## config.mk

```make
export PLATFORM = asap7
export DESIGN_NAME = remote_key_filter_flat
export DESIGN_NICKNAME = d
export VERILOG_FILES = /design/src/rtl/remote_pkg.sv /design/src/rtl/remote_key_filter_if.sv /design/src/rtl/remote_sync2.sv /design/src/rtl/remote_key_filter.sv /design/src/flat_wrapper.sv
export SDC_FILE = /design/constraint.sdc
export NUM_CORES = 1
export LEC_CHECK = 0
export ABC_AREA = 1
export BUFFER_PORTS_ARGS = -buffer_cell BUFx2_ASAP7_75t_R
export CAP_MARGIN = 40
export CORE_ASPECT_RATIO = 1.1
export CORE_MARGIN = 2
export CORE_UTILIZATION = 60
export CORNER = WC
export DETAILED_ROUTE_END_ITERATION = 7
export PLACE_DENSITY = 0.9
export SYNTH_ARGS = -nofsm -noshare
export SYNTH_HDL_FRONTEND = slang
export SYNTH_SLANG_ARGS = --single-unit
```

## constraint.sdc

```tcl
# times in ps, capacitances in fF
create_clock -name clk -period 620 [get_ports clk]
set_input_delay 186 -clock clk [delete_from_list [all_inputs] [get_ports clk]]
set_output_delay 186 -clock clk [all_outputs]
set_load 1 [all_outputs]
```

## src/rtl/remote_pkg.sv

```systemverilog
// Shared definitions for the remote key filter.
//   state_t      : debounce FSM states
//   KEY_NONE     : active-low pattern meaning "no key pressed"
//   SYNC_DEPTH   : number of synchronizer flops ahead of the FSM
//   is_single_key: true when exactly one active-low bit is asserted
package remote_pkg;

  typedef enum logic [1:0] {
    IDLE         = 2'd0,
    DEBOUNCE     = 2'd1,
    ACCEPT       = 2'd2,
    WAIT_RELEASE = 2'd3
  } state_t;

  localparam logic [7:0] KEY_NONE   = 8'hFF;
  localparam int         SYNC_DEPTH = 2;

  function automatic logic is_single_key(input logic [7:0] v);
    return $countones(~v) == 1;
  endfunction

endpackage

```

## src/rtl/remote_key_filter_if.sv

```systemverilog
// Key filter bus: raw remote buttons in, accepted key out.
//   in_hex_raw : raw active-low buttons ([7:4] player 1, [3:0] player 2)
//   out_hex    : accepted active-low key, 8'hFF when none
//   out_valid  : high while out_hex carries an accepted key
// master = stimulus/producer side, slave = filter side.
interface remote_key_filter_if;

  logic [7:0] in_hex_raw;
  logic [7:0] out_hex;
  logic       out_valid;

  modport master (output in_hex_raw, input out_hex, input out_valid);
  modport slave  (input in_hex_raw, output out_hex, output out_valid);

endinterface

```

## src/rtl/remote_sync2.sv

```systemverilog
// Multi-flop synchronizer for the asynchronous remote button bus.
// Resets to KEY_NONE so that a reset never looks like a press.
//   clk, rst : clock and synchronous active-high reset
//   d        : asynchronous 8-bit input
//   q        : synchronized output (last flop)
module remote_sync2
  import remote_pkg::*;
(
  input  logic       clk,
  input  logic       rst,
  input  logic [7:0] d,
  output logic [7:0] q
);

  logic [SYNC_DEPTH-1:0][7:0] sync_pipe;

  always_ff @(posedge clk) begin
    if (rst) begin
      sync_pipe <= {SYNC_DEPTH{KEY_NONE}};
    end else begin
      sync_pipe <= {sync_pipe[SYNC_DEPTH-2:0], d};
    end
  end

  assign q = sync_pipe[SYNC_DEPTH-1];

endmodule

```

## src/rtl/remote_key_filter.sv

```systemverilog
// Remote key filter: synchronizes raw active-low buttons, debounces a
// single key press and reports each press exactly once.
//   clk, rst   : clock and synchronous active-high reset
//   bus.slave  : in_hex_raw in, out_hex / out_valid out
// Parameter DEBOUNCE_CYCLES : stable samples required for press and release.
// Macro REMOTE_HOLD_EN : when defined, the accepted key is held on the
// outputs through WAIT_RELEASE until the sample first differs from it;
// otherwise out_valid is a one-cycle pulse.
module remote_key_filter
  import remote_pkg::*;
#(
  parameter int unsigned DEBOUNCE_CYCLES = 16
) (
  input logic               clk,
  input logic               rst,
  remote_key_filter_if.slave bus
);

  localparam logic [15:0] CNT_LAST = 16'(DEBOUNCE_CYCLES - 1);

  logic [7:0]  s;
  state_t      state, state_nxt;
  logic [15:0] cnt, cnt_nxt;
  logic [15:0] rel_cnt, rel_cnt_nxt;
  logic [7:0]  cand, cand_nxt;
  logic [7:0]  out_hex_r, out_hex_nxt;
  logic        out_valid_r, out_valid_nxt;

  remote_sync2 u_sync (
    .clk (clk),
    .rst (rst),
    .d   (bus.in_hex_raw),
    .q   (s)
  );

  always_ff @(posedge clk) begin
    if (rst) begin
      state       <= IDLE;
      cnt         <= '0;
      rel_cnt     <= '0;
      cand        <= KEY_NONE;
      out_hex_r   <= KEY_NONE;
      out_valid_r <= 1'b0;
    end else begin
      state       <= state_nxt;
      cnt         <= cnt_nxt;
      rel_cnt     <= rel_cnt_nxt;
      cand        <= cand_nxt;
      out_hex_r   <= out_hex_nxt;
      out_valid_r <= out_valid_nxt;
    end
  end

  // Outputs are registered: they are loaded on the same edge the FSM
  // enters ACCEPT, so out_valid and state==ACCEPT coincide.
  always_comb begin
    state_nxt     = state;
    cnt_nxt       = cnt;
    rel_cnt_nxt   = rel_cnt;
    cand_nxt      = cand;
    out_hex_nxt   = KEY_NONE;
    out_valid_nxt = 1'b0;

    unique case (state)
      IDLE: begin
        if (is_single_key(s)) begin
          cand_nxt  = s;
          cnt_nxt   = '0;
          state_nxt = DEBOUNCE;
        end else if (s != KEY_NONE) begin
          // Simultaneous presses are never reported; wait for a clean release.
          rel_cnt_nxt = '0;
          state_nxt   = WAIT_RELEASE;
        end
      end

      DEBOUNCE: begin
        if (s == cand) begin
          if (cnt == CNT_LAST) begin
            state_nxt     = ACCEPT;
            out_hex_nxt   = cand;
            out_valid_nxt = 1'b1;
          end else begin
            cnt_nxt = cnt + 16'd1;
          end
        end else begin
          cnt_nxt   = '0;
          state_nxt = IDLE;
        end
      end

      ACCEPT: begin
        rel_cnt_nxt = '0;
        state_nxt   = WAIT_RELEASE;
`ifdef REMOTE_HOLD_EN
        out_hex_nxt   = out_hex_r;
        out_valid_nxt = out_valid_r;
`endif
      end

      WAIT_RELEASE: begin
        if (s == KEY_NONE) begin
          if (rel_cnt == CNT_LAST) begin
            rel_cnt_nxt = '0;
            state_nxt   = IDLE;
          end else begin
            rel_cnt_nxt = rel_cnt + 16'd1;
          end
        end else begin
          rel_cnt_nxt = '0;
        end
`ifdef REMOTE_HOLD_EN
        // Once the sample leaves the accepted key the hold drops for good,
        // because out_valid_r is then 0 and can no longer re-arm it.
        if (out_valid_r && (s == cand)) begin
          out_hex_nxt   = out_hex_r;
          out_valid_nxt = 1'b1;
        end
`endif
      end

      default: state_nxt = IDLE;
    endcase
  end

  assign bus.out_hex   = out_hex_r;
  assign bus.out_valid = out_valid_r;

endmodule

```

## src/flat_wrapper.sv

```systemverilog
// flat-port wrapper written by rule: the top's interface ports become plain ports
module remote_key_filter_flat import remote_pkg::*;
#(
  parameter int unsigned DEBOUNCE_CYCLES = 16
)
  (clk, rst, bus_in_hex_raw, bus_out_hex, bus_out_valid);
  remote_key_filter_if bus_i ();
  input logic clk;
  input logic rst;
  input wire logic [$bits(bus_i.in_hex_raw)-1:0] bus_in_hex_raw;
  output wire logic [$bits(bus_i.out_hex)-1:0] bus_out_hex;
  output wire logic [$bits(bus_i.out_valid)-1:0] bus_out_valid;
  assign bus_i.in_hex_raw = bus_in_hex_raw;
  assign bus_out_hex = bus_i.out_hex;
  assign bus_out_valid = bus_i.out_valid;
  remote_key_filter #(.DEBOUNCE_CYCLES(DEBOUNCE_CYCLES)) u_core (.clk(clk), .rst(rst), .bus(bus_i));
endmodule
```

==> results of run 1 <==
-- stage by stage --
step                      hold slack [ps]  utilization, %  instance area [um^2]
final                                61.6            66.2                  60.7
after global routing                 66.2            66.2                  60.7
after CTS                            62.5            66.2                  60.7
after detailed placement             68.0            63.6                  58.4
after global placement               67.5            63.6                  58.4
after floorplan                      67.4               -                  56.4
-- final timing paths --
| kind | startpoint | endpoint | slack [ps] |
|---|---|---|---|
| worst max register to register | u_core.u_sync.q[6] | u_core.state[1] | 107 |
| worst min-delay path | u_core.u_sync.sync_pipe[1] | u_core.u_sync.q[1] | 62 |
| worst max-delay path | u_core.u_sync.q[6] | u_core.state[1] | 107 |
| worst min register to register | u_core.u_sync.sync_pipe[1] | u_core.u_sync.q[1] | 62 |
-- kinds of logic (layout without fill, tap and decap cells) --
family          count (synthesis)  count (layout)  synth area share [%]
simple gates                  168             168                  28.5
flops                          67              67                  34.7
compound gates                120             120                  24.2
buf+inv                        91             110                  8.95
xor+xnor                       13              13                  3.73
-- power by group --
part	switching (mW)	internal [mW]
combinational	0.0450	0.0224
sequential	0.00689	0.108
clock	0.0401	0.0454
total	0.0920	0.176
-- state kept, by name, summed over array words and instances, names as in the netlist --
register / count
u_core.u_sync.sync_pipe: 8
u_core.u_sync.q: 8
u_core.state: 2
u_core.rel_cnt: 16
u_core.cnt: 16
u_core.bus.out_hex: 8
u_core.cand: 8
u_core.bus.out_valid: 1
-- per-layer routing --
metal  GRT usage [%]  up-vias
M6                 0        0
M7                 0        -
M1                 -     1489
M5              2.21        0
M2              12.2     1952
M3              13.2      148
M4              1.77       26
-- cell type report --
cell class                      count  area [um^2]
Clock buffer                       12         1.74
Clock inverter                      4        0.598
Fill cell                         431         31.0
Inverter                           71         3.15
Multi-Input combinational cell    301         31.8
Sequential cell                    67         19.5
Tap cell                           74         2.16
Timing Repair Buffer               23         1.75
-- layout by cell type (no fill, tap or decap), types with 4 or more instances in the layout --
cell type / instances
BUFx2: 29
INVx1: 70
NAND2x1: 65
NOR2x1: 28
XOR2x2: 7
AO21x1: 13
OR2x2: 11
OA21x2: 4
DFFHQNx1: 67
AND4x1: 6
AND3x1: 13
NAND3x1: 12
OR3x1: 6
AOI21x1: 48
AND2x2: 20
NOR3x1: 4
OAI21x1: 52
XNOR2x2: 5
-- worst max-delay path: stages (launching register included) --
cell and delay (ps):
DFFHQNx1 133, INVx1 50, AND3x1 52, AND2x2 35, AND3x1 35, BUFx2 90, NOR2x1 62, NAND2x1 32
AOI21x1 18
==> results.cfg, run 1 <==
[timing]
setup_viol = 0
drv_slew = 0
period_share_pct = 82.7
rsz0062_at_grt = no
clock_skew_ps = 10.1
fin_ws_ps = 107
tightest_slew_ps = 178
period_needed_ps = 513
fin_setup_tns_ps = 0
hold_viol = 0
slew-limit-headroom_pct = 44.4
max_freq_ghz = 1.95

[global_route]
grt_usage_pct = 6.09
grt_pass1_wl_um = 1540
grt_max_degree = 49
grt_pass1_vias = 3572
grt_overflow = 0

[synth]
async_flop_share_pct = 0
yosysSeqAreaShare_pct = 34.7
yosysTopAreaCellShare_pct = 34.7
synth_area_leaders = DFFHQNx1, OAI21x1, NAND2x1
ys_types = 28
synth_nets = 469
synth_top_flop_cell = DFFHQNx1
syn_area_um2 = 56.4
synth_area_leader_cell = DFFHQNx1
ys_ff_latch = 67
syn-instance-count = 459
avgSynthCellArea_um2 = 0.123
yosysWarningCount = 1
synth.top_cells.by_count = INVx1, DFFHQNx1, NAND2x1
yosysMostFrequentCell = INVx1

[die]
die_y_um = 14.2
core_area_um2 = 91.7
die-area_um2 = 188
io_pins = 19
start_util_pct = 61.4
row_count = 37
fp.dieW_um = 13.2

[clock_tree]
clock-sinks = 67
cts_tree = done
clock_latency_ps = 100
cts_made_buffers = 9
clk_pin_slew_ps = 58
clockBufferDepth = 2
post_cts_resized = 0
htreeDepth = 3
ctsHoldBuffers = 0
cts_setup_buffers = 0
cts-root-buf = BUFx2

[critical_path]
cp_max_fo = 18
worst_setup_path_start_kind = flip-flop
arrival_ps = 607
required_ps = 714
ff2ff_path_depth = 8
end_kind = flip-flop
critPathKind = flip-flop to flip-flop

[route]
first_pass_iters = 2
viasPerCell = 6.55
finalWirelength_um = 872
vias = 3615
drt.antenna.violating_nets = 0
wl_m2_um = 330
wl_m4_um = 54
drc = 0
drtIter0Drc = 87
wl_per_cell_um = 1.58
wl_m3_um = 466
top_layer = M5

[pwr]
peakVddDrop_v = 0.00230
powerDensity_mw_per_mm2 = 4430
p_leak_nw = 700
p_total_mw = 0.269

[placed_design]
gp_routability_congestion = 0.569
dpl_worst_slack_ps = 124
port_buffers = 18
dp_hpwl_um = 651
placed_cells = 536

[min_path]
hold_path_depth = 1
hold_path_class = flip-flop to flip-flop

[layout]
area_growth_pct = 7.71
fin_nets = 483
diodes = 0
layout-drive-gt1-share_pct = 18.4
fin_cells = 552

[outcome]
outcome = finished, final reports clean

[flow_run]
max_cap_viol_count = 0
Note: power is estimated with default switching activity, not from simulation.
==> run 2: changes to the inputs <==
Settings changed: CORE_UTILIZATION 60 to 56, PLACE_DENSITY 0.9 to 0.89.
Clock period 620 ps to 430 ps, I/O delays scaled along.
==> run 2 against run 1 <==
Against the previous run:
- the flow now finishes with violations (setup timing)
- sequential share of layout area fell by 2.1 points
- combinational power rose by 72%
- hold slack got worse by 4.5 ps
- die area rose by 5.0%
- via count rose by 5.5%
- clock skew fell by 0.25 ps
- first-iteration DRC count fell by 24%
- global-route usage barely moved
- final area rose by 6.9%
- largest power group unchanged
==> results.cfg, run 2 (same netlist as run 1, synthesis figures left out) <==
[clock_tree]
htreeDepth = 3
cts-root-buf = BUFx2
cts_tree = done
ctsHoldBuffers = 0
cts_made_buffers = 9
clockBufferDepth = 2
clk_pin_slew_ps = 58
clock_latency_ps = 97
clock-sinks = 67

[timing]
clock_skew_ps = 9.83
tightest_slew_ps = 111
setup_viol = 3
fin_ws_ps = -4.87
hold_viol = 0
period_needed_ps = 435
period_share_pct = 101
max_freq_ghz = 2.30
drv_slew = 0
fin_setup_tns_ps = -10.4
slew-limit-headroom_pct = 65.4
rsz0062_at_grt = yes

[route]
finalWirelength_um = 962
viasPerCell = 6.37
wl_m2_um = 343
drt.antenna.violating_nets = 0
wl_per_cell_um = 1.61
first_pass_iters = 4
drc = 0
wl_m4_um = 72
wl_m3_um = 533
vias = 3815
drtIter0Drc = 66

[layout]
final-seq-area_um2 = 19.5
fin_nets = 528
layout_common_cells = INVx1, DFFHQNx1, NAND2x1, BUFx2, OAI21x1
area_growth_pct = 15.1
diodes = 0
multi_input_area_um2 = 32.2
fin_cells = 599
top_regs = u_core.cnt: 16 flops, u_core.rel_cnt: 16 flops
layout-drive-gt1-share_pct = 26.4
layout_commonest_cell = INVx1
fillers = 432
fin_util_pct = 66.5

[pwr]
p_total_mw = 0.410
p_leak_nw = 803
powerDensity_mw_per_mm2 = 6320
peakVddDrop_v = 0.00289

[global_route]
grt_overflow = 0
grt_pass1_wl_um = 1620
grt_pass1_vias = 3753
grt_usage_pct = 6.08
grt_max_degree = 20

[critical_path]
cp_max_fo = 7
rrSetupSlack_ps = -5
critPathKind = flip-flop to flip-flop
worst_setup_path_start_kind = flip-flop
required_ps = 502
arrival_ps = 507
end_kind = flip-flop

[placed_design]
placed_cells = 573
gp_routability_congestion = 0.558
dp_hpwl_um = 720
dpl_worst_slack_ps = 1.30
port_buffers = 18

[die]
die-area_um2 = 197
core_area_um2 = 97.5
start_util_pct = 57.8
io_pins = 19
row_count = 38
die_y_um = 14.5
fp.dieW_um = 13.6

[outcome]
outcome = finished with violations
violations = setup timing

[flow_run]
max_cap_viol_count = 0

[min_path]
hold_path_class = primary input to flip-flop
run 2: power by group:
group          internal [mW]  leakage, nW  switching, mW
Sequential             0.156          195        0.00745
Combinational         0.0431          567         0.0736
Clock                 0.0737         41.8         0.0550
Total                  0.273          803          0.136
run 2: cell type report:
class | count | area share [%]
Sequential cell | 67 | 30.1
Inverter | 71 | 4.92
Clock inverter | 2 | 0.292
Timing Repair Buffer | 67 | 8.40
Tap cell | 76 | 3.42
Clock buffer | 14 | 3.17
Multi-Input combinational cell | 302 | 49.7
run 2: final timing paths:
| check | end | depth (start not counted) | start |
|---|---|---|---|
| hold / removal | u_core.u_sync.sync_pipe[3] | 2 | bus_in_hex_raw[3] |
| setup / recovery | u_core.cand[6] | 8 | u_core.u_sync.q[4] |
| setup reg to reg | u_core.cand[6] | 8 | u_core.u_sync.q[4] |
| hold reg to reg | u_core.u_sync.q[5] | 1 | u_core.u_sync.sync_pipe[5] |
run 2: repair_timing:
action                     CTS  global route
pin swaps                    1             3
gates cloned                 1             0
gates resized for setup      3             5
setup endpoints to repair   17            49
setup buffers                5             4
run 2: per-layer routing:
metal	vias up	share of wire, %	track usage (%)
M4	16	7.5	1.87
M6	0	0	0
M7	-	0	0
M2	2073	36	12.5
M5	0	1.2	1.00
M3	147	55	13.8
M1	1579	-	-
run 2: critical path, stage by stage (launching register included):
cell and delay [ps]:
DFFHQNx1 108, XOR2x2 70, NOR2x1 21, NAND2x1 20, XOR2x2 46, NOR2x1 45
NAND2x2 38, BUFx3 40, OAI21x1 20
run 2: stage by stage:
step                hold slack (ps)  area, um^2
global placement               67.6        61.6
CTS                            53.6        64.4
global route                   48.6        64.9
detailed placement             67.8        61.6
finish                         57.2        64.9
floorplan                      67.4        56.7
==> run 3: changes to the inputs <==
Settings changed: RECOVER_POWER set to 50.
==> run 3 against run 2 <==
Against the previous run:
- the flow still finishes with violations (setup timing)
- global-route usage is the same
- final cell count unchanged
- first-iteration DRC count did not move
- sequential share of layout area hardly changed
- setup slack is essentially flat
- fmax is essentially flat
- via count is the same
- core utilization is essentially flat
- clock skew stayed put
- critical endpoint unchanged
- largest power group unchanged
- highest routed layer unchanged
==> results.cfg, run 3 (same netlist as run 1, synthesis figures left out) <==
[placed_design]
dp_hpwl_um = 720
gp_routability_congestion = 0.558
dpl_worst_slack_ps = 1.30
dpl_cell_area_um2 = 61.6
port_buffers = 18
placed_cells = 573

[layout]
fin_nets = 528
fillers = 433
top_regs = u_core.cnt: 16 flops, u_core.rel_cnt: 16 flops
layout-drive-gt1-share_pct = 26.4
post-route-cell-area_um2 = 64.9
area_growth_pct = 15.1
layout_commonest_cell = INVx1
layout_common_cells = INVx1, DFFHQNx1, NAND2x1, BUFx2, OAI21x1
fin_cells = 599
diodes = 0

[timing]
drv_slew = 0
clock_skew_ps = 9.83
holdWs_ps = 57.2
hold_viol = 0
tightest_slew_ps = 115
slew-limit-headroom_pct = 64.1
max_freq_ghz = 2.30
setup_viol = 3
period_share_pct = 101
rsz0062_at_grt = yes
fin_ws_ps = -4.87
fin_setup_tns_ps = -10.4
period_needed_ps = 435

[critical_path]
required_ps = 502
cp_max_fo = 7
crit_slowest_cell = DFFHQNx1
critPathKind = flip-flop to flip-flop
critPathTopFamily = simple AND/OR/NAND/NOR gates
crit_buf_inv = 1
arrival_ps = 507
worst_setup_path_start_kind = flip-flop
end_kind = flip-flop
critPathMaxStageDelay_ps = 108
path_cells = XOR2x2, NOR2x1, NAND2x1, XOR2x2, NOR2x1, NAND2x2, BUFx3, OAI21x1

[route]
viasPerCell = 6.37
finalWirelength_um = 962
drc = 0
drtIter0Drc = 66
wl_per_cell_um = 1.61
first_pass_iters = 4
vias = 3815
drt.antenna.violating_nets = 0

[die]
die-area_um2 = 197
fp.dieW_um = 13.6
io_pins = 19
start_util_pct = 57.8
row_count = 38
core_area_um2 = 97.5
die_y_um = 14.5

[clock_tree]
htreeDepth = 3
clk_pin_slew_ps = 58
cts_made_buffers = 9
cts_tree = done
clock_latency_ps = 97
clockBufferDepth = 2
clock-sinks = 67
cts-root-buf = BUFx2

[min_path]
hold_path_class = primary input to flip-flop

[global_route]
grt_pass1_wl_um = 1620
grt_overflow = 0
grt_pass1_vias = 3753
grt_max_degree = 20
grt_usage_pct = 6.08

[pwr]
p_leak_nw = 803
peakVddDrop_v = 0.00289
powerDensity_mw_per_mm2 = 6320

[flow_run]
max_cap_viol_count = 0

[outcome]
violations = setup timing
outcome = finished with violations
[run 3: cell count changes in the layout (fill, tap and decap cells not counted)]
cell | before | now
BUFx2 | 61 | 62
BUFx3 | 9 | 8
[run 3: area by class of cell]
cell class | count | area [um^2] | share of cell area, %
inverters | 71 | 3.19 | 4.92
multi-input cells | 302 | 32.2 | 49.7
well taps | 76 | 2.22 | 3.42
flip-flops and latches | 67 | 19.5 | 30.1
repair buffers | 67 | 5.44 | 8.38
clock buffers | 14 | 2.06 | 3.17
clock inverters | 2 | 0.190 | 0.292
[run 3: stage by stage]
step | utilization (%) | total power [mW]
floorplan | - | 0.268
global placement | 63.2 | 0.277
detailed placement | 63.2 | 0.280
CTS | 66.0 | 0.408
global route | 66.5 | 0.420
finish | 66.5 | 0.410
[run 3: worst register-to-register path: cells and delay by family (launching register included)]
family          cells  stage delay (ps)
buf+inv             1               41
simple gates        4              125
compound gates      1               20
flops               1              108
xor+xnor            2              116
[run 3: repair_timing]
item | CTS | global route
hold buffers | 0 | 0
setup buffers | 5 | 4
cloned | 1 | 0
endpoints found under the setup margin | 17 | 49
resized for setup | 3 | 5
pin swaps | 1 | 3
[run 3: power breakdown]
| group | leakage (nW) | internal (mW) | switching [mW] |
|---|---|---|---|
| logic | 566 | 0.0430 | 0.0736 |
| registers | 195 | 0.156 | 0.00745 |
| clock network | 41.8 | 0.0737 | 0.0550 |
| total | 803 | 0.273 | 0.136 |
[run 3: worst paths after layout]
check / to / startpoint / slack (ps) / depth (start not counted)
worst min register to register: u_core.u_sync.q[5] / u_core.u_sync.sync_pipe[5] / 58 / 1
worst max register to register: u_core.cand[6] / u_core.u_sync.q[4] / -5 / 8
worst min-delay path: u_core.u_sync.sync_pipe[3] / bus_in_hex_raw[3] / 57 / 2
worst max-delay path: u_core.cand[6] / u_core.u_sync.q[4] / -5 / 8
[run 3: per-layer routing]
metal / GRT usage [%] / vias to the layer above / part of all wire, % / wire length, um
M4: 1.87 / 16 / 7.5 / 72
M6: 0 / 0 / 0 / 0
M5: 1.00 / 0 / 1.2 / 12
M2: 12.5 / 2073 / 36 / 343
M1: - / 1579 / - / -
M7: 0 / - / 0 / 0
M3: 13.8 / 147 / 55 / 533
